This run uses the ASAP7 PDK with modified .lib files. The gates' delay, capacitance and power values were changed, so the results differ from those of the original ASAP7. The other PDK files (.lef, .gds, wire RC) are unchanged.

### config.mk
export PLATFORM = asap7
export DESIGN_NAME = fmdll_lock_monitor
export DESIGN_NICKNAME = d
export VERILOG_FILES = /design/src/rtl/fmdll_pkg.sv /design/src/rtl/fmdll_absdiff.sv /design/src/rtl/fmdll_lock_monitor.sv
export SDC_FILE = /design/constraint.sdc
export NUM_CORES = 1
export LEC_CHECK = 0
export ABC_CLOCK_PERIOD_IN_PS = 888
export BUFFER_PORTS_ARGS = -buffer_cell BUFx2_ASAP7_75t_R
export CAP_MARGIN = 0
export CORE_MARGIN = 1
export CORE_UTILIZATION = 45
export CORNER = TC
export DETAILED_ROUTE_END_ITERATION = 12
export GPL_TIMING_DRIVEN = 0
export PLACE_DENSITY = 0.74
export SLEW_MARGIN = 25
export SYNTH_ARGS = -nofsm -noshare
export SYNTH_HDL_FRONTEND = slang
export SYNTH_SLANG_ARGS = --single-unit
export TC_NLDM_LIB_FILES = /design/modified/asap7sc7p5t_AO_RVT_TT_nldm_211120.lib /design/modified/asap7sc7p5t_INVBUF_RVT_TT_nldm_220122.lib /design/modified/asap7sc7p5t_OA_RVT_TT_nldm_211120.lib /design/modified/asap7sc7p5t_SIMPLE_RVT_TT_nldm_211120.lib /design/modified/asap7sc7p5t_SEQ_RVT_TT_nldm_220123.lib
export TNS_END_PERCENT = 5
### constraint.sdc
# times in ps, capacitances in fF
create_clock -name CLK_exit -period 888 [get_ports CLK_exit]
set_clock_uncertainty 15 [all_clocks]
set_input_delay 177.6 -clock CLK_exit [delete_from_list [all_inputs] [get_ports CLK_exit]]
set_output_delay 177.6 -clock CLK_exit [all_outputs]
set_load 1 [all_outputs]
### src/rtl/fmdll_pkg.sv
// Shared definitions for the frequency-multiplying DLL blocks.
// Holds the lock-monitor state encoding and the default delay-control code
// width. The tap controller and the delay line use the same code width.
package fmdll_pkg;

  localparam int FMDLL_CODE_W = 10;

  typedef enum logic [1:0] {
    ST_IDLE   = 2'd0,
    ST_ACQ    = 2'd1,
    ST_LOCKED = 2'd2,
    ST_FAIL   = 2'd3
  } fmdll_state_e;

endpackage

### src/rtl/fmdll_absdiff.sv
// Combinational absolute difference |i_a - i_b| of two unsigned codes.
// The larger operand is always the minuend, so the result cannot wrap.
// For example, 0 vs 1023 gives 1023.
// Ports:
//   i_a, i_b : W-bit unsigned operands
//   o_diff   : W-bit unsigned magnitude of the difference
module fmdll_absdiff #(
  parameter int W = 10
) (
  input  logic [W-1:0] i_a,
  input  logic [W-1:0] i_b,
  output logic [W-1:0] o_diff
);

  assign o_diff = (i_a >= i_b) ? (i_a - i_b) : (i_b - i_a);

endmodule

### src/rtl/fmdll_lock_monitor.sv
// Lock detector and code monitor for the frequency-multiplying DLL.
// Watches the delay-control code on every code_vld strobe. It declares lock
// when the code settles and loss of lock when the code drifts. It flags a
// timeout if acquisition takes too many updates.
//
// state | meaning
// ------+-----------------------------------------------------------
// IDLE  | monitor disabled (en=0) or just out of reset
// ACQ   | tracking a reference code, counting consecutive stable updates
// LOCKED| lock declared; watching for drift against code_locked
// FAIL  | acquisition timed out; held until en=0
//
// Ports:
//   CLK_exit    : reference clock (sole clock)
//   rst         : asynchronous active-high reset
//   en          : monitor enable
//   M, N        : multiplier configuration; any change forces reacquisition
//   code_vld    : one-cycle strobe qualifying code
//   code        : current delay-control code
//   lock        : DLL locked
//   lock_lost   : one-cycle pulse on a drift exit from LOCKED
//   fail        : acquisition timeout, high while in FAIL
//   relock_req  : one-cycle pulse on every entry to ACQ
//   code_locked : reference code captured at lock
//   state       : current FSM state (IDLE=0, ACQ=1, LOCKED=2, FAIL=3)
module fmdll_lock_monitor
  import fmdll_pkg::*;
#(
  parameter int CODE_W     = FMDLL_CODE_W,
  parameter int TOL        = 2,
  parameter int LOCK_CNT   = 16,
  parameter int UNLOCK_CNT = 4,
  parameter int TIMEOUT    = 1023
) (
  input  logic              CLK_exit,
  input  logic              rst,
  input  logic              en,
  input  logic [1:0]        M,
  input  logic [3:0]        N,
  input  logic              code_vld,
  input  logic [CODE_W-1:0] code,
  output logic              lock,
  output logic              lock_lost,
  output logic              fail,
  output logic              relock_req,
  output logic [CODE_W-1:0] code_locked,
  output logic [1:0]        state
);

  localparam int STB_W = $clog2(LOCK_CNT + 1);
  localparam int MIS_W = $clog2(UNLOCK_CNT + 1);
  localparam int TMO_W = $clog2(TIMEOUT + 1);

  localparam logic [STB_W-1:0]  STB_MAX = STB_W'(LOCK_CNT);
  localparam logic [MIS_W-1:0]  MIS_MAX = MIS_W'(UNLOCK_CNT);
  localparam logic [TMO_W-1:0]  TMO_MAX = TMO_W'(TIMEOUT);
  localparam logic [CODE_W-1:0] TOL_C   = CODE_W'(TOL);

  fmdll_state_e      r_state, w_nxt_state;
  logic [CODE_W-1:0] r_ref, w_nxt_ref;
  logic [CODE_W-1:0] r_code_locked, w_nxt_code_locked;
  logic [STB_W-1:0]  r_stable, w_nxt_stable;
  logic [MIS_W-1:0]  r_miss, w_nxt_miss;
  logic [TMO_W-1:0]  r_tmo, w_nxt_tmo;
  logic              r_first, w_nxt_first;
  logic              r_lock_lost, w_nxt_lock_lost;
  logic              r_relock, w_nxt_relock;
  logic [1:0]        r_m_q;
  logic [3:0]        r_n_q;

  logic              w_cfg_chg;
  logic [CODE_W-1:0] w_cmp_ref;
  logic [CODE_W-1:0] w_diff;
  logic              w_in_tol;
  logic [STB_W-1:0]  w_stable_inc;
  logic [MIS_W-1:0]  w_miss_inc;
  logic [TMO_W-1:0]  w_tmo_inc;

  assign w_cfg_chg = (M != r_m_q) || (N != r_n_q);

  // One subtractor serves both states.
  // ACQ compares against the running reference.
  // LOCKED compares against the code frozen at lock.
  assign w_cmp_ref = (r_state == ST_LOCKED) ? r_code_locked : r_ref;

  fmdll_absdiff #(.W(CODE_W)) u_absdiff (
    .i_a    (code),
    .i_b    (w_cmp_ref),
    .o_diff (w_diff)
  );

  assign w_in_tol = (w_diff <= TOL_C);

  // Saturating increments; the counters never wrap.
  assign w_stable_inc = (r_stable == STB_MAX) ? r_stable : r_stable + 1'b1;
  assign w_miss_inc   = (r_miss   == MIS_MAX) ? r_miss   : r_miss   + 1'b1;
  assign w_tmo_inc    = (r_tmo    == TMO_MAX) ? r_tmo    : r_tmo    + 1'b1;

  always_comb begin
    w_nxt_state       = r_state;
    w_nxt_ref         = r_ref;
    w_nxt_code_locked = r_code_locked;
    w_nxt_stable      = r_stable;
    w_nxt_miss        = r_miss;
    w_nxt_tmo         = r_tmo;
    w_nxt_first       = r_first;
    w_nxt_lock_lost   = 1'b0;
    w_nxt_relock      = 1'b0;

    if (!en) begin
      w_nxt_state  = ST_IDLE;
      w_nxt_stable = '0;
      w_nxt_miss   = '0;
      w_nxt_tmo    = '0;
      w_nxt_first  = 1'b1;
    end else begin
      case (r_state)
        ST_IDLE: begin
          w_nxt_state  = ST_ACQ;
          w_nxt_relock = 1'b1;
        end

        ST_ACQ: begin
          if (w_cfg_chg) begin
            w_nxt_stable = '0;
            w_nxt_miss   = '0;
            w_nxt_tmo    = '0;
            w_nxt_first  = 1'b1;
            w_nxt_relock = 1'b1;
          end else if (code_vld) begin
            w_nxt_tmo = w_tmo_inc;
            if (r_first) begin
              w_nxt_ref    = code;
              w_nxt_stable = '0;
              w_nxt_first  = 1'b0;
            end else if (w_in_tol) begin
              w_nxt_stable = w_stable_inc;
              if (w_stable_inc == STB_MAX) begin
                w_nxt_state       = ST_LOCKED;
                w_nxt_code_locked = r_ref;
                w_nxt_miss        = '0;
              end
            end else begin
              w_nxt_ref    = code;
              w_nxt_stable = '0;
            end
            // Lock takes precedence when both thresholds are hit together.
            if ((w_nxt_state == ST_ACQ) && (w_tmo_inc == TMO_MAX)) begin
              w_nxt_state = ST_FAIL;
            end
          end
        end

        ST_LOCKED: begin
          if (w_cfg_chg) begin
            w_nxt_state  = ST_ACQ;
            w_nxt_stable = '0;
            w_nxt_miss   = '0;
            w_nxt_tmo    = '0;
            w_nxt_first  = 1'b1;
            w_nxt_relock = 1'b1;
          end else if (code_vld) begin
            if (w_in_tol) begin
              w_nxt_miss = '0;
            end else begin
              w_nxt_miss = w_miss_inc;
              if (w_miss_inc == MIS_MAX) begin
                // The drifted code becomes the new reference.
                // The next update can therefore already count as stable.
                w_nxt_state     = ST_ACQ;
                w_nxt_ref       = code;
                w_nxt_first     = 1'b0;
                w_nxt_stable    = '0;
                w_nxt_tmo       = '0;
                w_nxt_miss      = '0;
                w_nxt_lock_lost = 1'b1;
                w_nxt_relock    = 1'b1;
              end
            end
          end
        end

        ST_FAIL: begin
          w_nxt_state = ST_FAIL;
        end

        default: begin
          w_nxt_state = ST_IDLE;
        end
      endcase
    end
  end

  always_ff @(posedge CLK_exit or posedge rst) begin
    if (rst) begin
      r_state       <= ST_IDLE;
      r_ref         <= '0;
      r_code_locked <= '0;
      r_stable      <= '0;
      r_miss        <= '0;
      r_tmo         <= '0;
      r_first       <= 1'b1;
      r_lock_lost   <= 1'b0;
      r_relock      <= 1'b0;
      r_m_q         <= '0;
      r_n_q         <= '0;
    end else begin
      r_state       <= w_nxt_state;
      r_ref         <= w_nxt_ref;
      r_code_locked <= w_nxt_code_locked;
      r_stable      <= w_nxt_stable;
      r_miss        <= w_nxt_miss;
      r_tmo         <= w_nxt_tmo;
      r_first       <= w_nxt_first;
      r_lock_lost   <= w_nxt_lock_lost;
      r_relock      <= w_nxt_relock;
      r_m_q         <= M;
      r_n_q         <= N;
    end
  end

  assign lock        = (r_state == ST_LOCKED);
  assign fail        = (r_state == ST_FAIL);
  assign lock_lost   = r_lock_lost;
  assign relock_req  = r_relock;
  assign code_locked = r_code_locked;
  assign state       = r_state;

endmodule

### asap7_excerpts/config.mk
# Some lines of asap7/config.mk
# A value set with ?= is a default, which the design's own settings replace.
export DONT_USE_CELLS          = *x1p*_ASAP7* *xp*_ASAP7*
export DONT_USE_CELLS          += SDF* ICG*
export IO_PLACER_H             ?= M4
export IO_PLACER_V             ?= M5
export PLACE_DENSITY ?= 0.60
export MIN_ROUTING_LAYER       ?= M2
export MIN_CLK_ROUTING_LAYER   ?= M4
export MAX_ROUTING_LAYER       ?= M7
### asap7_excerpts/tech.lef
# Some lines of asap7/lef/asap7_tech_1x_201209.lef
LAYER M2
  TYPE ROUTING ;
  DIRECTION HORIZONTAL ;
  WIDTH 0.018 ;
  PITCH 0.045 0.036 ;
END M2
LAYER M3
  TYPE ROUTING ;
  DIRECTION VERTICAL ;
  PITCH 0.036 ;
  WIDTH 0.018 ;
END M3
LAYER M4
  TYPE ROUTING ;
  DIRECTION HORIZONTAL ;
  PITCH 0.048 ;
  WIDTH 0.024 ;
END M4
LAYER M5
  TYPE ROUTING ;
  DIRECTION VERTICAL ;
  PITCH 0.048 ;
  WIDTH 0.024 ;
END M5
LAYER M6
  TYPE ROUTING ;
  DIRECTION HORIZONTAL ;
  PITCH 0.064 ;
  WIDTH 0.032 ;
END M6
LAYER M7
  TYPE ROUTING ;
  DIRECTION VERTICAL ;
  PITCH 0.064 ;
  WIDTH 0.032 ;
  TYPE ROUTING ;
  DIRECTION VERTICAL ;
END M7
# Some lines of asap7/lef/asap7sc7p5t_28_R_1x_220121a.lef
SITE asap7sc7p5t
  CLASS CORE ;
  SIZE 0.054 BY 0.270 ;
END asap7sc7p5t
### asap7_excerpts/setRC.tcl
# Some lines of asap7/setRC.tcl
# kohm/um and fF/um, for estimates until the routed wires are extracted.
set_layer_rc -layer M2 -resistance 4.62311E-02 -capacitance 1.84542E-01
set_layer_rc -layer M3 -resistance 3.63251E-02 -capacitance 1.53955E-01
set_layer_rc -layer M4 -resistance 2.03083E-02 -capacitance 1.89434E-01
set_layer_rc -layer M5 -resistance 1.93005E-02 -capacitance 1.71593E-01
set_layer_rc -layer M6 -resistance 1.18619E-02 -capacitance 1.76146E-01
set_layer_rc -layer M7 -resistance 1.25311E-02 -capacitance 1.47030E-01
set_wire_rc -signal -resistance 3.23151E-02 -capacitance 1.73323E-01
set_wire_rc -clock -resistance 5.13971E-02 -capacitance 1.44549E-01
### asap7_excerpts/modified/cells.lib
/* Modified .lib (not the original ASAP7 values) */
/* Excerpt of the modified library that the flow read. It holds, for a selection of cell families,
   the type with the most total area after synthesis (run 1). Some cells of the worst setup path
   after layout (run 1) are included. Some of that path's arcs have their delay table, with only the
   index points near the path's slews and loads. Where several tables fit an arc's edges, the
   slowest sets its delay; tables that set no delay on this path are left out. The other tables are
   samples, cut to their first index points. All files have the units and conditions of the first.
   Everything else is left out. */
/* /design/modified/asap7sc7p5t_AO_RVT_TT_nldm_211120.lib (modified) */
library (asap7sc7p5t_AO_RVT_TT_nldm_211120) {
  delay_model : table_lookup;
  capacitive_load_unit (1,ff);
  leakage_power_unit : "1pW";
  time_unit : "1ps";
  voltage_unit : "1V";
  input_threshold_pct_fall : 50;
  input_threshold_pct_rise : 50;
  nom_voltage : 0.7;
  output_threshold_pct_fall : 50;
  output_threshold_pct_rise : 50;
  slew_lower_threshold_pct_fall : 10;
  slew_lower_threshold_pct_rise : 10;
  slew_upper_threshold_pct_fall : 90;
  slew_upper_threshold_pct_rise : 90;
  lu_table_template (delay_template_7x7_x1) {
    variable_1 : input_net_transition;
    variable_2 : total_output_net_capacitance;
  }
  power_lut_template (power_template_7x7_x1) {
    variable_1 : input_transition_time;
    variable_2 : total_output_net_capacitance;
  }
  cell (AO21x1_ASAP7_75t_R) {
    area : 0.08748;
    leakage_power () {
      value : 157.733;
    }
    pin (Y) {
      direction : output;
      function : "(A1 * A2) + (B)";
      internal_power () {
        related_pin : "B";
        when : "(!A1 * !A2)";
        rise_power (power_template_7x7_x1) {
          index_1 ("5, 10, 20");
          index_2 ("0.72, 1.44");
          values ( \
            "0.0737826, 0.076742", \
            "0.0707458, 0.073538", \
            "0.0677703, 0.0701236" \
          );
        }
      }
    }
    pin (A1) {
      direction : input;
      capacitance : 0.583826;
    }
    pin (A2) {
      direction : input;
      capacitance : 0.598521;
    }
    pin (B) {
      direction : input;
      capacitance : 0.599274;
    }
  }
  cell (AOI211x1_ASAP7_75t_R) {
    area : 0.17496;
    pin (Y) {
      direction : output;
      function : "(!A1 * !B * !C) + (!A2 * !B * !C)";
      timing () {
        related_pin : "C";
        timing_sense : negative_unate;
        timing_type : combinational;
        when : "(!A1 * A2 * !B)";
        cell_rise (delay_template_7x7_x1) {
          index_1 ("10, 20, 40");
          index_2 ("1.44, 2.88, 5.76");
          values ( \
            "20.2741, 29.9342, 49.0021", \
            "23.6181, 33.1275, 52.27", \
            "29.8547, 40.3321, 59.4146" \
          );
        }
      }
    }
    pin (A1) {
      direction : input;
      capacitance : 0.86242;
    }
    pin (A2) {
      direction : input;
      capacitance : 0.950311;
    }
    pin (B) {
      direction : input;
      capacitance : 0.924706;
    }
    pin (C) {
      direction : input;
      capacitance : 1.0124;
    }
  }
}
/* /design/modified/asap7sc7p5t_INVBUF_RVT_TT_nldm_220122.lib (modified) */
library (asap7sc7p5t_INVBUF_RVT_TT_nldm_211120) {
  lu_table_template (delay_template_7x7_x1) {
    variable_1 : input_net_transition;
    variable_2 : total_output_net_capacitance;
  }
  cell (BUFx12f_ASAP7_75t_R) {
    area : 0.26244;
    pin (Y) {
      direction : output;
      function : "A";
      timing () {
        related_pin : "A";
        timing_sense : positive_unate;
        timing_type : combinational;
        cell_fall (delay_template_7x7_x1) {
          index_1 ("40, 80");
          index_2 ("5.76, 11.52, 23.04");
          values ( \
            "33.1066, 36.0299, 40.8757", \
            "42.9097, 46.0717, 51.1355" \
          );
        }
      }
    }
    pin (A) {
      direction : input;
      capacitance : 2.4366;
    }
  }
  cell (BUFx2_ASAP7_75t_R) {
    area : 0.0729;
    leakage_power () {
      value : 200.546;
    }
    pin (Y) {
      direction : output;
      function : "A";
    }
    pin (A) {
      direction : input;
      capacitance : 0.55565;
    }
  }
  cell (INVx1_ASAP7_75t_R) {
    area : 0.04374;
    leakage_power () {
      value : 61.3906;
    }
    pin (Y) {
      direction : output;
      function : "!A";
    }
    pin (A) {
      direction : input;
      capacitance : 0.731515;
    }
  }
  cell (INVx4_ASAP7_75t_R) {
    area : 0.08748;
    pin (Y) {
      direction : output;
      function : "!A";
      timing () {
        related_pin : "A";
        timing_sense : negative_unate;
        timing_type : combinational;
        cell_fall (delay_template_7x7_x1) {
          index_1 ("40, 80, 160");
          index_2 ("5.76, 11.52");
          values ( \
            "27.848, 39.0261", \
            "36.8739, 52.3912", \
            "48.411, 69.7701" \
          );
        }
      }
    }
    pin (A) {
      direction : input;
      capacitance : 2.75701;
    }
  }
}
/* /design/modified/asap7sc7p5t_OA_RVT_TT_nldm_211120.lib (modified) */
library (asap7sc7p5t_OA_RVT_TT_nldm_211120) {
  lu_table_template (delay_template_7x7_x1) {
    variable_1 : input_net_transition;
    variable_2 : total_output_net_capacitance;
  }
  power_lut_template (power_template_7x7_x1) {
    variable_1 : input_transition_time;
    variable_2 : total_output_net_capacitance;
  }
  cell (OA211x2_ASAP7_75t_R) {
    area : 0.11664;
    pin (Y) {
      direction : output;
      function : "(A1 * B * C) + (A2 * B * C)";
      timing () {
        related_pin : "A1";
        timing_sense : positive_unate;
        timing_type : combinational;
        cell_fall (delay_template_7x7_x1) {
          index_1 ("10, 20");
          index_2 ("1.44, 2.88");
          values ( \
            "50.0136, 55.9901", \
            "53.5744, 59.5825" \
          );
        }
      }
    }
    pin (A1) {
      direction : input;
      capacitance : 0.629639;
    }
    pin (A2) {
      direction : input;
      capacitance : 0.666811;
    }
    pin (B) {
      direction : input;
      capacitance : 0.508017;
    }
    pin (C) {
      direction : input;
      capacitance : 0.521746;
    }
  }
  cell (OA21x2_ASAP7_75t_R) {
    area : 0.10206;
    leakage_power () {
      value : 394.765;
    }
    pin (Y) {
      direction : output;
      function : "(A1 * B) + (A2 * B)";
      internal_power () {
        related_pin : "B";
        when : "(!A1 * A2)";
        rise_power (power_template_7x7_x1) {
          index_1 ("5, 10, 20");
          index_2 ("1.44, 2.88");
          values ( \
            "0.109844, 0.115153", \
            "0.107503, 0.112651", \
            "0.104856, 0.10724" \
          );
        }
      }
    }
    pin (A1) {
      direction : input;
      capacitance : 0.715542;
    }
    pin (A2) {
      direction : input;
      capacitance : 0.754509;
    }
    pin (B) {
      direction : input;
      capacitance : 0.738724;
    }
  }
}
/* /design/modified/asap7sc7p5t_SIMPLE_RVT_TT_nldm_211120.lib (modified) */
library (asap7sc7p5t_SIMPLE_RVT_TT_nldm_211120) {
  lu_table_template (delay_template_7x7_x1) {
    variable_1 : input_net_transition;
    variable_2 : total_output_net_capacitance;
  }
  cell (AND4x1_ASAP7_75t_R) {
    area : 0.10206;
    leakage_power () {
      value : 117.002;
    }
    pin (Y) {
      direction : output;
      function : "(A * B * C * D)";
    }
    pin (A) {
      direction : input;
      capacitance : 0.808683;
    }
    pin (B) {
      direction : input;
      capacitance : 0.751429;
    }
    pin (C) {
      direction : input;
      capacitance : 0.747053;
    }
    pin (D) {
      direction : input;
      capacitance : 0.772179;
    }
  }
  cell (AND4x2_ASAP7_75t_R) {
    area : 0.11664;
    pin (Y) {
      direction : output;
      function : "(A * B * C * D)";
      timing () {
        related_pin : "C";
        timing_sense : positive_unate;
        timing_type : combinational;
        cell_rise (delay_template_7x7_x1) {
          index_1 ("20, 40, 80, 160");
          index_2 ("5.76, 11.52, 23.04");
          values ( \
            "59.3442, 74.582, 102.337", \
            "63.3774, 78.6437, 106.416", \
            "70.6386, 86.0826, 113.978", \
            "81.9211, 97.5991, 125.807" \
          );
        }
      }
    }
    pin (A) {
      direction : input;
      capacitance : 0.807979;
    }
    pin (B) {
      direction : input;
      capacitance : 0.749571;
    }
    pin (C) {
      direction : input;
      capacitance : 0.746209;
    }
    pin (D) {
      direction : input;
      capacitance : 0.76951;
    }
  }
  cell (MAJx2_ASAP7_75t_R) {
    area : 0.13122;
    leakage_power () {
      value : 269.398;
    }
    pin (Y) {
      direction : output;
      function : "(A * B) + (A * C) + (B * C)";
      timing () {
        related_pin : "A";
        timing_sense : positive_unate;
        timing_type : combinational;
        cell_rise (delay_template_7x7_x1) {
          index_1 ("5, 10, 20");
          index_2 ("1.44, 2.88, 5.76");
          values ( \
            "20.28, 23.8787, 29.9889", \
            "21.6605, 25.252, 31.3619", \
            "24.6877, 28.2651, 34.3743" \
          );
        }
      }
    }
    pin (A) {
      direction : input;
      capacitance : 0.675308;
    }
    pin (B) {
      direction : input;
      capacitance : 1.27431;
    }
    pin (C) {
      direction : input;
      capacitance : 1.08368;
    }
  }
  cell (NAND2x1_ASAP7_75t_R) {
    area : 0.08748;
    leakage_power () {
      value : 118.606;
    }
    pin (Y) {
      direction : output;
      function : "(!A) + (!B)";
      timing () {
        related_pin : "A";
        timing_sense : negative_unate;
        timing_type : combinational;
        cell_rise (delay_template_7x7_x1) {
          index_1 ("5, 10");
          index_2 ("0.72, 1.44");
          values ( \
            "11.2073, 14.4086", \
            "13.0599, 16.3663" \
          );
        }
      }
    }
    pin (A) {
      direction : input;
      capacitance : 1.19812;
    }
    pin (B) {
      direction : input;
      capacitance : 1.1983;
    }
  }
  cell (NOR2x1_ASAP7_75t_R) {
    area : 0.08748;
    leakage_power () {
      value : 105.861;
    }
    pin (Y) {
      direction : output;
      function : "(!A * !B)";
      timing () {
        related_pin : "B";
        timing_sense : negative_unate;
        timing_type : combinational;
        cell_rise (delay_template_7x7_x1) {
          index_1 ("10, 20, 40");
          index_2 ("1.44, 2.88, 5.76");
          values ( \
            "13.875, 20.0259, 32.2725", \
            "17.2495, 23.5691, 35.8574", \
            "22.2512, 30.3681, 42.9976" \
          );
        }
      }
    }
    pin (A) {
      direction : input;
      capacitance : 1.23167;
    }
    pin (B) {
      direction : input;
      capacitance : 1.25113;
    }
  }
  cell (OR3x1_ASAP7_75t_R) {
    area : 0.08748;
    leakage_power () {
      value : 197.573;
    }
    pin (Y) {
      direction : output;
      function : "(A) + (B) + (C)";
    }
    pin (A) {
      direction : input;
      capacitance : 0.556018;
    }
    pin (B) {
      direction : input;
      capacitance : 0.519878;
    }
    pin (C) {
      direction : input;
      capacitance : 0.520147;
    }
  }
  cell (OR4x2_ASAP7_75t_R) {
    area : 0.11664;
    pin (Y) {
      direction : output;
      function : "(A) + (B) + (C) + (D)";
      timing () {
        related_pin : "C";
        timing_sense : positive_unate;
        timing_type : combinational;
        cell_fall (delay_template_7x7_x1) {
          index_1 ("20, 40, 80");
          index_2 ("2.88, 5.76");
          values ( \
            "58.3279, 66.5655", \
            "62.6029, 70.8208", \
            "70.4833, 78.8762" \
          );
        }
      }
    }
    pin (A) {
      direction : input;
      capacitance : 0.558597;
    }
    pin (B) {
      direction : input;
      capacitance : 0.518482;
    }
    pin (C) {
      direction : input;
      capacitance : 0.515425;
    }
    pin (D) {
      direction : input;
      capacitance : 0.531794;
    }
  }
  cell (TIEHIx1_ASAP7_75t_R) {
    area : 0.04374;
    leakage_power () {
      value : 1.23633;
    }
    pin (H) {
      direction : output;
      function : "1";
    }
  }
  cell (XOR2x2_ASAP7_75t_R) {
    area : 0.16038;
    leakage_power () {
      value : 378.086;
    }
    pin (Y) {
      direction : output;
      function : "(A * !B) + (!A * B)";
      timing () {
        related_pin : "A";
        timing_sense : positive_unate;
        timing_type : combinational;
        when : "!B";
        cell_rise (delay_template_7x7_x1) {
          index_1 ("5, 10, 20");
          index_2 ("1.44, 2.88, 5.76");
          values ( \
            "35.6119, 41.6515, 52.0024", \
            "37.4768, 43.5123, 53.863", \
            "40.9347, 46.942, 57.2567" \
          );
        }
      }
    }
    pin (A) {
      direction : input;
      capacitance : 1.18788;
    }
    pin (B) {
      direction : input;
      capacitance : 1.25392;
    }
  }
}
/* /design/modified/asap7sc7p5t_SEQ_RVT_TT_nldm_220123.lib (modified) */
library (asap7sc7p5t_SEQ_RVT_TT_nldm_220123) {
  lu_table_template (delay_template_7x7) {
    variable_1 : input_net_transition;
    variable_2 : total_output_net_capacitance;
  }
  power_lut_template (passive_power_template_7x1) {
    variable_1 : input_transition_time;
  }
  cell (DFFASRHQNx1_ASAP7_75t_R) {
    area : 0.37908;
    leakage_power () {
      value : 294.326;
    }
    pin (QN) {
      direction : output;
      function : "IQN";
      timing () {
        related_pin : "CLK";
        timing_sense : non_unate;
        timing_type : rising_edge;
        cell_rise (delay_template_7x7) {
          index_1 ("20, 40, 80");
          index_2 ("5.76, 11.52");
          values ( \
            "93.4587, 120.431", \
            "99.6504, 126.596", \
            "108.422, 135.387" \
          );
        }
      }
    }
    pin (CLK) {
      direction : input;
      capacitance : 0.624914;
      internal_power () {
        when : "(!D * !RESETN * !SETN * !QN)";
        rise_power (passive_power_template_7x1) {
          index_1 ("5, 10");
          values ( \
            "0.221622, 0.21921" \
          );
        }
      }
    }
    pin (D) {
      direction : input;
      capacitance : 0.758267;
    }
    pin (RESETN) {
      direction : input;
      capacitance : 0.998717;
    }
    pin (SETN) {
      direction : input;
      capacitance : 1.45726;
    }
    ff (IQN,IQNN) {
      clear : "!SETN";
      clocked_on : "CLK";
      next_state : "!D";
      preset : "!RESETN";
    }
  }
}
Results with the modified .lib:
Use of the excerpt's cells after synthesis (run 1)
instances and area
  cell type                      count  area of all instances (µm²)
  DFFASRHQNx1                    49     18.575
  OA21x2                         49     5.001
  AO21x1                         48     4.199
  NAND2x1                        31     2.712
  OA211x2                        21     2.449
  AND4x1                         23     2.347
  INVx1                          50     2.187
  OR3x1                          25     2.187
  XOR2x2                         10     1.604
  NOR2x1                         13     1.137
  AOI211x1                       6      1.050
  BUFx2                          12     0.875
  BUFx12f                        1      0.262
  MAJx2                          2      0.262
  AND4x2                         2      0.233
  OR4x2                          1      0.117
  INVx4                          1      0.087
  TIEHIx1                        1      0.044
  types not in the excerpt (29)  153    18.400
  all cells                      498    63.729

Slew, load and delay along the final worst setup path (run 1)
With extracted wires. A load is pins plus wire; the timer also models wire resistance, so a delay can differ from the table's value at that load.

launch
  kind = register to register
  clock arrival at the launching flip-flop = 75.2 ps

arc by arc
  cell type    pins       edges         input wire delay (ps)  slew at the input (ps)  fanout  load (fF)  cell delay (ps)  output arrival (ps)
  DFFASRHQNx1  CLK to QN  rise to rise  0.0                    42.9                    3       6.53       103.7            178.9
  INVx4        A to Y     rise to fall  0.4                    79.3                    10      10.60      47.3             226.5
  BUFx12f      A to Y     fall to fall  4.2                    66.7                    10      8.23       40.5             271.3
  OA211x2      A1 to Y    fall to fall  1.1                    15.8                    3       1.79       53.5             325.9
  OR4x2        C to Y     fall to fall  0.1                    25.4                    4       5.04       65.3             391.3
  NOR2x1       B to Y     fall to rise  0.5                    35.1                    3       2.60       27.2             419.0
  AO211x2      A2 to Y    rise to rise  0.2                    35.1                    6       4.48       46.7             465.8
  AOI22x1      A1 to Y    rise to fall  0.5                    30.8                    7       6.47       34.8             501.1
  OA211x2      C to Y     fall to fall  1.2                    58.7                    1       1.18       84.7             587.0
  AOI211x1     C to Y     fall to rise  0.1                    22.8                    3       3.18       36.0             623.2
  AND4x2       B to Y     rise to rise  0.2                    60.4                    8       7.36       72.6             696.0
  AND4x2       C to Y     rise to rise  0.8                    52.1                    5       7.35       69.5             766.2
  BUFx6f       A to Y     rise to rise  0.4                    52.1                    10      10.74      38.9             805.5
  AO21x1       A1 to Y    rise to rise  1.8                    27.0                    1       0.80       24.5             831.7
  OA21x2       B to Y     rise to rise  0.1                    14.6                    1       0.95       34.5             866.3

end of the path
  arrival time = 866.4 ps
  required time = 929.5 ps
  setup slack = 63.1 ps

Results with the modified .lib:
==> results of run 1 <==
==> cell type report <==
class / count / share of cell area
inverter: 52 / 0.0335
timing repair buffer: 33 / 0.0394
tie: 49 / 0.0297
multi-input combinational: 369 / 0.554
sequential: 49 / 0.257
clock buffer: 5 / 0.00707
clock inverter: 2 / 0.00586
buffer: 27 / 0.0380
tap: 86 / 0.0348
==> per-layer routing <==
metal	GRT usage	vias to the layer above	part of all wire
M5	0.0131	0	0.014
M6	0	0	0
M4	0.0185	23	0.093
M7	0	-	0
M1	-	1935	-
M2	0.202	2867	0.37
M3	0.187	271	0.52
==> power groups by stage <==
stage / combinational (mW) / sequential (mW) / clock, mW
after floorplan: 0.0548 / 0.0389 / 0
after global placement: 0.0621 / 0.0391 / 0
after detailed placement: 0.0634 / 0.0391 / 0
after CTS: 0.0637 / 0.0378 / 0.0383
after global routing: 0.0670 / 0.0380 / 0.0399
final: 0.0641 / 0.0378 / 0.0377
==> cell usage after synthesis, drive strengths merged (4+ instances only) <==
master     instances  area [sq um]
AO21              48          4.20
AND5              10          1.52
XOR2              10          1.60
OA21              49          5.00
INV               52          2.38
OR4               22          2.26
OR2               15          1.31
AO211              4         0.933
AND4              25          2.58
OA211             21          2.45
NAND2             33          3.00
NAND3              4         0.642
AO221              5         0.744
OR3               25          2.19
NOR2              14          1.28
DFFASRHQN         49          18.6
AO22               4         0.539
AOI211             6          1.05
AND2              21          1.84
AND3              13          1.15
AOI21              5         0.583
XNOR2              8          1.28
BUF               27          2.74
OAI21             11          1.28
==> flip-flops by register name (all words and copies together), names as in the netlist, 2 cells and up <==
| signal | cells |
|---|---|
| r_m_q | 2 |
| code_locked | 10 |
| r_n_q | 4 |
| r_ref | 10 |
| state | 2 |
| r_stable | 5 |
| r_tmo | 10 |
| r_miss | 3 |
==> cell usage in the layout (no fill, tap or decap), drive strengths merged, types with 3 or more instances in the layout <==
cell type,count
AND2,21
AND3,13
AND4,25
AND5,10
AO21,48
AO211,4
AO22,4
AO221,5
AOI21,5
AOI211,6
AOI22,3
BUF,65
DFFASRHQN,49
INV,53
NAND2,33
NAND3,4
NOR2,14
NOR3,3
OA21,49
OA211,21
OAI21,11
OR2,15
OR3,25
OR4,22
TIEHI,49
XNOR2,8
XOR2,10
==> cell families after synthesis <==
kind of cell | Yosys count | synth area share
flops | 49 | 0.291
compound gates | 162 | 0.288
xor+xnor | 18 | 0.0453
fa+ha+maj | 2 | 0.00412
buf+inv | 79 | 0.0803
other cells | 1 | 0.000686
simple gates | 187 | 0.290
==> worst min path at each step <==
stage	cells past startpoint	endpoint	slack [ps]	startpoint
3_5_place_dp	1	r_tmo[0]	72	r_tmo[0]
3_3_place_gp	1	r_tmo[1]	72	r_tmo[1]
2_1_floorplan	1	r_tmo[0]	67	r_tmo[0]
6_report	1	r_tmo[0]	70	r_tmo[0]
4_1_cts	1	r_tmo[0]	70	r_tmo[0]
5_1_grt	1	r_tmo[0]	73	r_tmo[0]
==> metrics by stage <==
stage	std cells	setup TNS [ps]	hold slack (ps)	total power, mW
floorplan	546	0	67.4	0.0936
global placement	663	0	71.8	0.101
detailed placement	665	-0.895	72.1	0.102
CTS	672	0	70.3	0.140
global route	672	0	72.8	0.145
finish	672	0	70.3	0.140
==> worst reg2reg max path, delay by kind of cell, from the launching register on <==
kind / cells / stage delay, ps
AND/OR/NAND/NOR: 4 / 236
AO/OA/AOI/OAI: 7 / 320
buffers and inverters: 3 / 132
flip-flops: 1 / 104
==> out/qor.yml, run 1 <==
cts.sinks: 49
grt_max_degree: 21
grt.overflow.total: 0
synth_cell_type_count: 47
ant_nets: 0
cp_slowest_cell: "DFFASRHQNx1"
timing.rr.end: "code_locked[6]"
m4_length_microns: 129
fin_crit_sh: 0.929
endpoint_kind: "register"
n_fill_cell: 701
drt-m2-wl_microns: 518
path_depth: 14
intPower_mw: 0.0663
post-cts-setup-buffers: 0
power_frac_seq: 0.271
grt_pass1_vias: 4568
ctsResizeCount: 0
vias: 5096
status: "finished clean"
max_freq_ghz: 1.21
maxCapViolCount: 0
fin_ws_ps: 63.1
r2r_cells: 14
crit_arrival_ps: 866
critical-path-max-stage-delay_ps: 104
slew_headroom: 0.719
post-route-util: 0.526
max-vdd-ir-drop_mv: 1.25
drtIter0Drc: 184
p_sw_mw: 0.0732
cts_tree: "built"
power_leakage_nw: 93.2
worstMarginPinSlew_ps: 90.0
setup_violations: 0
worstPathCellList: "INVx4 -> BUFx12f -> OA211x2 -> OR4x2 -> NOR2x1 -> AO211x2 -> AOI22x1 -> OA211x2 -> AOI211x1 -> AND4x2 -> AND4x2 -> BUFx6f -> AO21x1 -> OA21x2"
syn_to_final_growth_pct: 13.2
track_usage: 0.0871
path_class: "reg2reg"
hpwl_microns: 1060
crit_buf_inv: 3
syn_inst: 498
cp-startpoint: "state[0]"
placed_cell_area_sq_um: 71.2
die_h_microns: 13.9
cts_hold_buf: 0
worst-path-max-fanout: 10
num_antenna_cells: 0
grt_pass1_wl_microns: 2210
io_pins: 36
post-place-ws_ps: -0.895
clockBufferDepth: 2
drv_slew: 0
die_area_sq_um: 193
multi_input_comb_area_sq_um: 40.0
drt-total-wl_microns: 1380
wl_per_cell_microns: 2.06
wl_m3_microns: 716
r2r_setup_slack_ps: 63
critPathTopFamily: "compound AO/OA/AOI/OAI gates"
start_util: 0.464
nets: 606
cts_root_buf: "BUFx4"
ys_seq_area_frac: 0.291
hold_viol: 0
synth-main-ff-cell: "DFFASRHQNx1"
dr.pass1.iters: 4
cts-htree-levels: 2
min_path_type: "reg2reg"
coreArea_sq_um: 137
synth-seq-cells: 49
numCtsBuffers: 5
endpoint: "code_locked[6]"
final_cell_area_sq_um: 72.2
clk_latency_ps: 77
p_clk_frac: 0.270
fp.dieW_microns: 13.9
power_density_nw_per_um2: 1930
io_buffers: 31
place_congestion: 0.590
routed_via_density: 7.58
grt_setup_unrepaired: "no"
rows: 43
synth.avg_cell_area_sq_um: 0.128
syn-cell-area_sq_um: 63.7
reg2reg_from: "state[0]"
netSwitchingFraction: 0.525
required_ps: 930
cp-start-kind: "register"
layout-drive-gt1-share: 0.367
synth_warnings: 1
clk_pin_slew_ps: 43
combPwrFrac: 0.459
drc: 0
finalCriticalPeriod_ps: 825
ys_async_sr_fraction: 1.00
regArea_sq_um: 18.6
Note: power is estimated with default switching activity, not from simulation.
==> inputs of run 2 (changes only) <==
--- a/config.mk
+++ b/config.mk
@@ -12,7 +12,6 @@
 export CORE_UTILIZATION = 45
 export CORNER = TC
 export DETAILED_ROUTE_END_ITERATION = 12
-export GPL_TIMING_DRIVEN = 0
 export PLACE_DENSITY = 0.74
 export SLEW_MARGIN = 25
 export SYNTH_ARGS = -nofsm -noshare
Results with the modified .lib:
==> run 2 against run 1 <==
Worst setup slack worse by 40 ps. Flip-flop and latch count unchanged. Hold slack worse by 0.63 ps. Total power down 2.5%. Sequential power about the same. Clock power down 2%. Critical path type unchanged. Largest power group unchanged.
==> out/qor.yml, run 2 (same netlist as run 1, synthesis figures left out) <==
power_density_nw_per_um2: 1950  # +1.0%
p_clk_frac: 0.272  # +0.002
grt_max_degree: 31  # +48%
finalCriticalPeriod_ps: 865  # +40.4 ps
drc: 0  # unchanged
power_frac_seq: 0.277  # +0.006
syn_to_final_growth_pct: 9.31
numCtsBuffers: 5  # unchanged
intPower_mw: 0.0642  # -3.2%
min_path_cells: 1  # unchanged
vias: 5037  # -1.2%
io_buffers: 35  # +13%
max_freq_ghz: 1.16  # -4.7%
max-vdd-ir-drop_mv: 0.851  # -32%
start_util: 0.464  # unchanged
timing.rr.end: "code_locked[9]"
reg2reg_from: "state[1]"
dr.pass1.iters: 4  # unchanged
min_to: "r_tmo[1]"
grt_pass1_vias: 4532  # -0.79%
place_inst: 647  # -2.7%
r2r_setup_slack_ps: 23  # -40 ps
nets: 589  # -2.8%
worst-path-max-fanout: 23  # +13
fp.dieW_microns: 13.9  # unchanged
cts_tree: "built"
min_path_type: "reg2reg"
crit_arrival_ps: 923  # +56 ps
power_leakage_nw: 86.8  # -6.9%
ant_nets: 0  # unchanged
track_usage: 0.0862  # -0.000924
clk_latency_ps: 78  # about the same
grt_setup_unrepaired: "no"
r2r_cells: 12  # -2
cts.sinks: 49  # unchanged
netSwitchingFraction: 0.528  # +0.00326
combPwrFrac: 0.451  # -0.008
endpoint_kind: "register"
clockBufferDepth: 2  # unchanged
drt-m2-wl_microns: 484  # -6.6%
maxUsedRoutingLayer: "M5"
totalPowerFinal_mw: 0.136  # -2.5%
io_pins: 36  # unchanged
final_cell_mix: "49 x INVx1, 49 x OA21x2, 49 x DFFASRHQNx1, 49 x TIEHIx1, 48 x AO21x1"
status: "finished clean"
num_antenna_cells: 0  # unchanged
rows: 43  # unchanged
slew_headroom: 0.410  # -0.309
final_cells: 655  # -2.5%
wl_per_cell_microns: 2.05  # -0.67%
path_class: "reg2reg"
m4_length_microns: 134  # +3.9%
cts_hold_buf: 0  # unchanged
hold_viol: 0  # unchanged
drtIter0Drc: 109  # -41%
drv_slew: 0  # unchanged
n_fill_cell: 731  # +4.3%
die_area_sq_um: 193  # unchanged
required_ps: 946  # +16 ps
setup_violations: 0  # unchanged
drt-total-wl_microns: 1340  # -3.2%
worstMarginPinSlew_ps: 189  # +98.8 ps
die_h_microns: 13.9  # unchanged
post-route-util: 0.507  # -0.0182
place_congestion: 0.595  # +0.81%
hold_slack_ps: 69.6  # -0.628 ps
maxCapViolCount: 0  # unchanged
min-delay-start: "r_tmo[1]"
cp-start-kind: "register"
p_sw_mw: 0.0718  # -1.9%
hpwl_microns: 1020  # -3.8%
cts-htree-levels: 2  # unchanged
grt_pass1_wl_microns: 2180  # -0.95%
fin_crit_sh: 0.974  # +0.0455
clk_pin_slew_ps: 41  # -2 ps
wl_m3_microns: 687  # -4.1%
cts_root_buf: "BUFx4"
grt.overflow.total: 0  # unchanged
routed_via_density: 7.69  # +1.4%
coreArea_sq_um: 137  # unchanged
layout-drive-gt1-share: 0.348  # -0.0189
[run 2: cell count changes in the layout (fill, tap and decap cells not counted), moves of 2 or more]
| cell | delta |
|---|---|
| BUFx6f | -5 |
| INVx5 | +3 |
| INVx4 | -2 |
| BUFx12f | -2 |
| BUFx2 | -8 |
[run 2: per-stage QoR]
step	setup TNS, ps	instance area (sq um)	setup slack [ps]
finish	0	69.7	22.7
global route	0	69.7	1.37
CTS	0	69.6	5.16
detailed placement	-3.38	68.8	-0.678
global placement	0	68.8	10.4
floorplan	0	65.8	65.0
[run 2: power groups by stage]
stage | sequential, mW | combinational [mW] | clock, mW
2_1_floorplan | 0.0389 | 0.0548 | 0
3_3_place_gp | 0.0394 | 0.0594 | 0
3_5_place_dp | 0.0395 | 0.0600 | 0
4_1_cts | 0.0382 | 0.0602 | 0.0381
5_1_grt | 0.0378 | 0.0644 | 0.0399
6_report | 0.0377 | 0.0614 | 0.0370
[run 2: how the worst max path moves through the flow]
stage / startpoint / to / cells after the start
detailed placement: code[3] / state[1] / 13
finish: state[1] / code_locked[9] / 12
floorplan: code[3] / code_locked[0] / 14
global placement: code[6] / code_locked[8] / 13
CTS: state[0] / code_locked[7] / 12
global route: state[1] / code_locked[9] / 12
[run 2: critical path, stage by stage, from the launching register on]
cell and delay (ps):
DFFASRHQNx1 95, INVx5 63, NAND2x2 40, AO21x1 58, XOR2x2 92, AND5x2 61, AOI22x1 39, OA211x2 85
AOI211x1 37, AND4x2 72, AND4x2 89, NAND2x2 39, OA21x2 63
[run 2: layout make-up]
cell class / instances / area (sq um) / area share
timing repair buffer: 43 / 3.31 / 0.0475
sequential: 49 / 18.6 / 0.267
tap: 86 / 2.51 / 0.0360
inverter: 52 / 2.42 / 0.0347
clock buffer: 5 / 0.510 / 0.00733
clock inverter: 2 / 0.204 / 0.00293
multi-input combinational: 369 / 40.0 / 0.574
tie: 49 / 2.14 / 0.0308
[run 2: repair_timing]
| action | 4_1_cts | 5_1_grt |
|---|---|---|
| setup buffers | 0 | 1 |
| setup endpoints to repair | 0 | 24 |
| gates resized for setup | 0 | 1 |
[run 2: routing by layer]
layer / global-route usage / vias up
M1: - / 1901
M2: 0.192 / 2782
M3: 0.183 / 322
M4: 0.0232 / 32
M5: 0.0203 / 0
M6: 0 / 0
M7: 0 / -
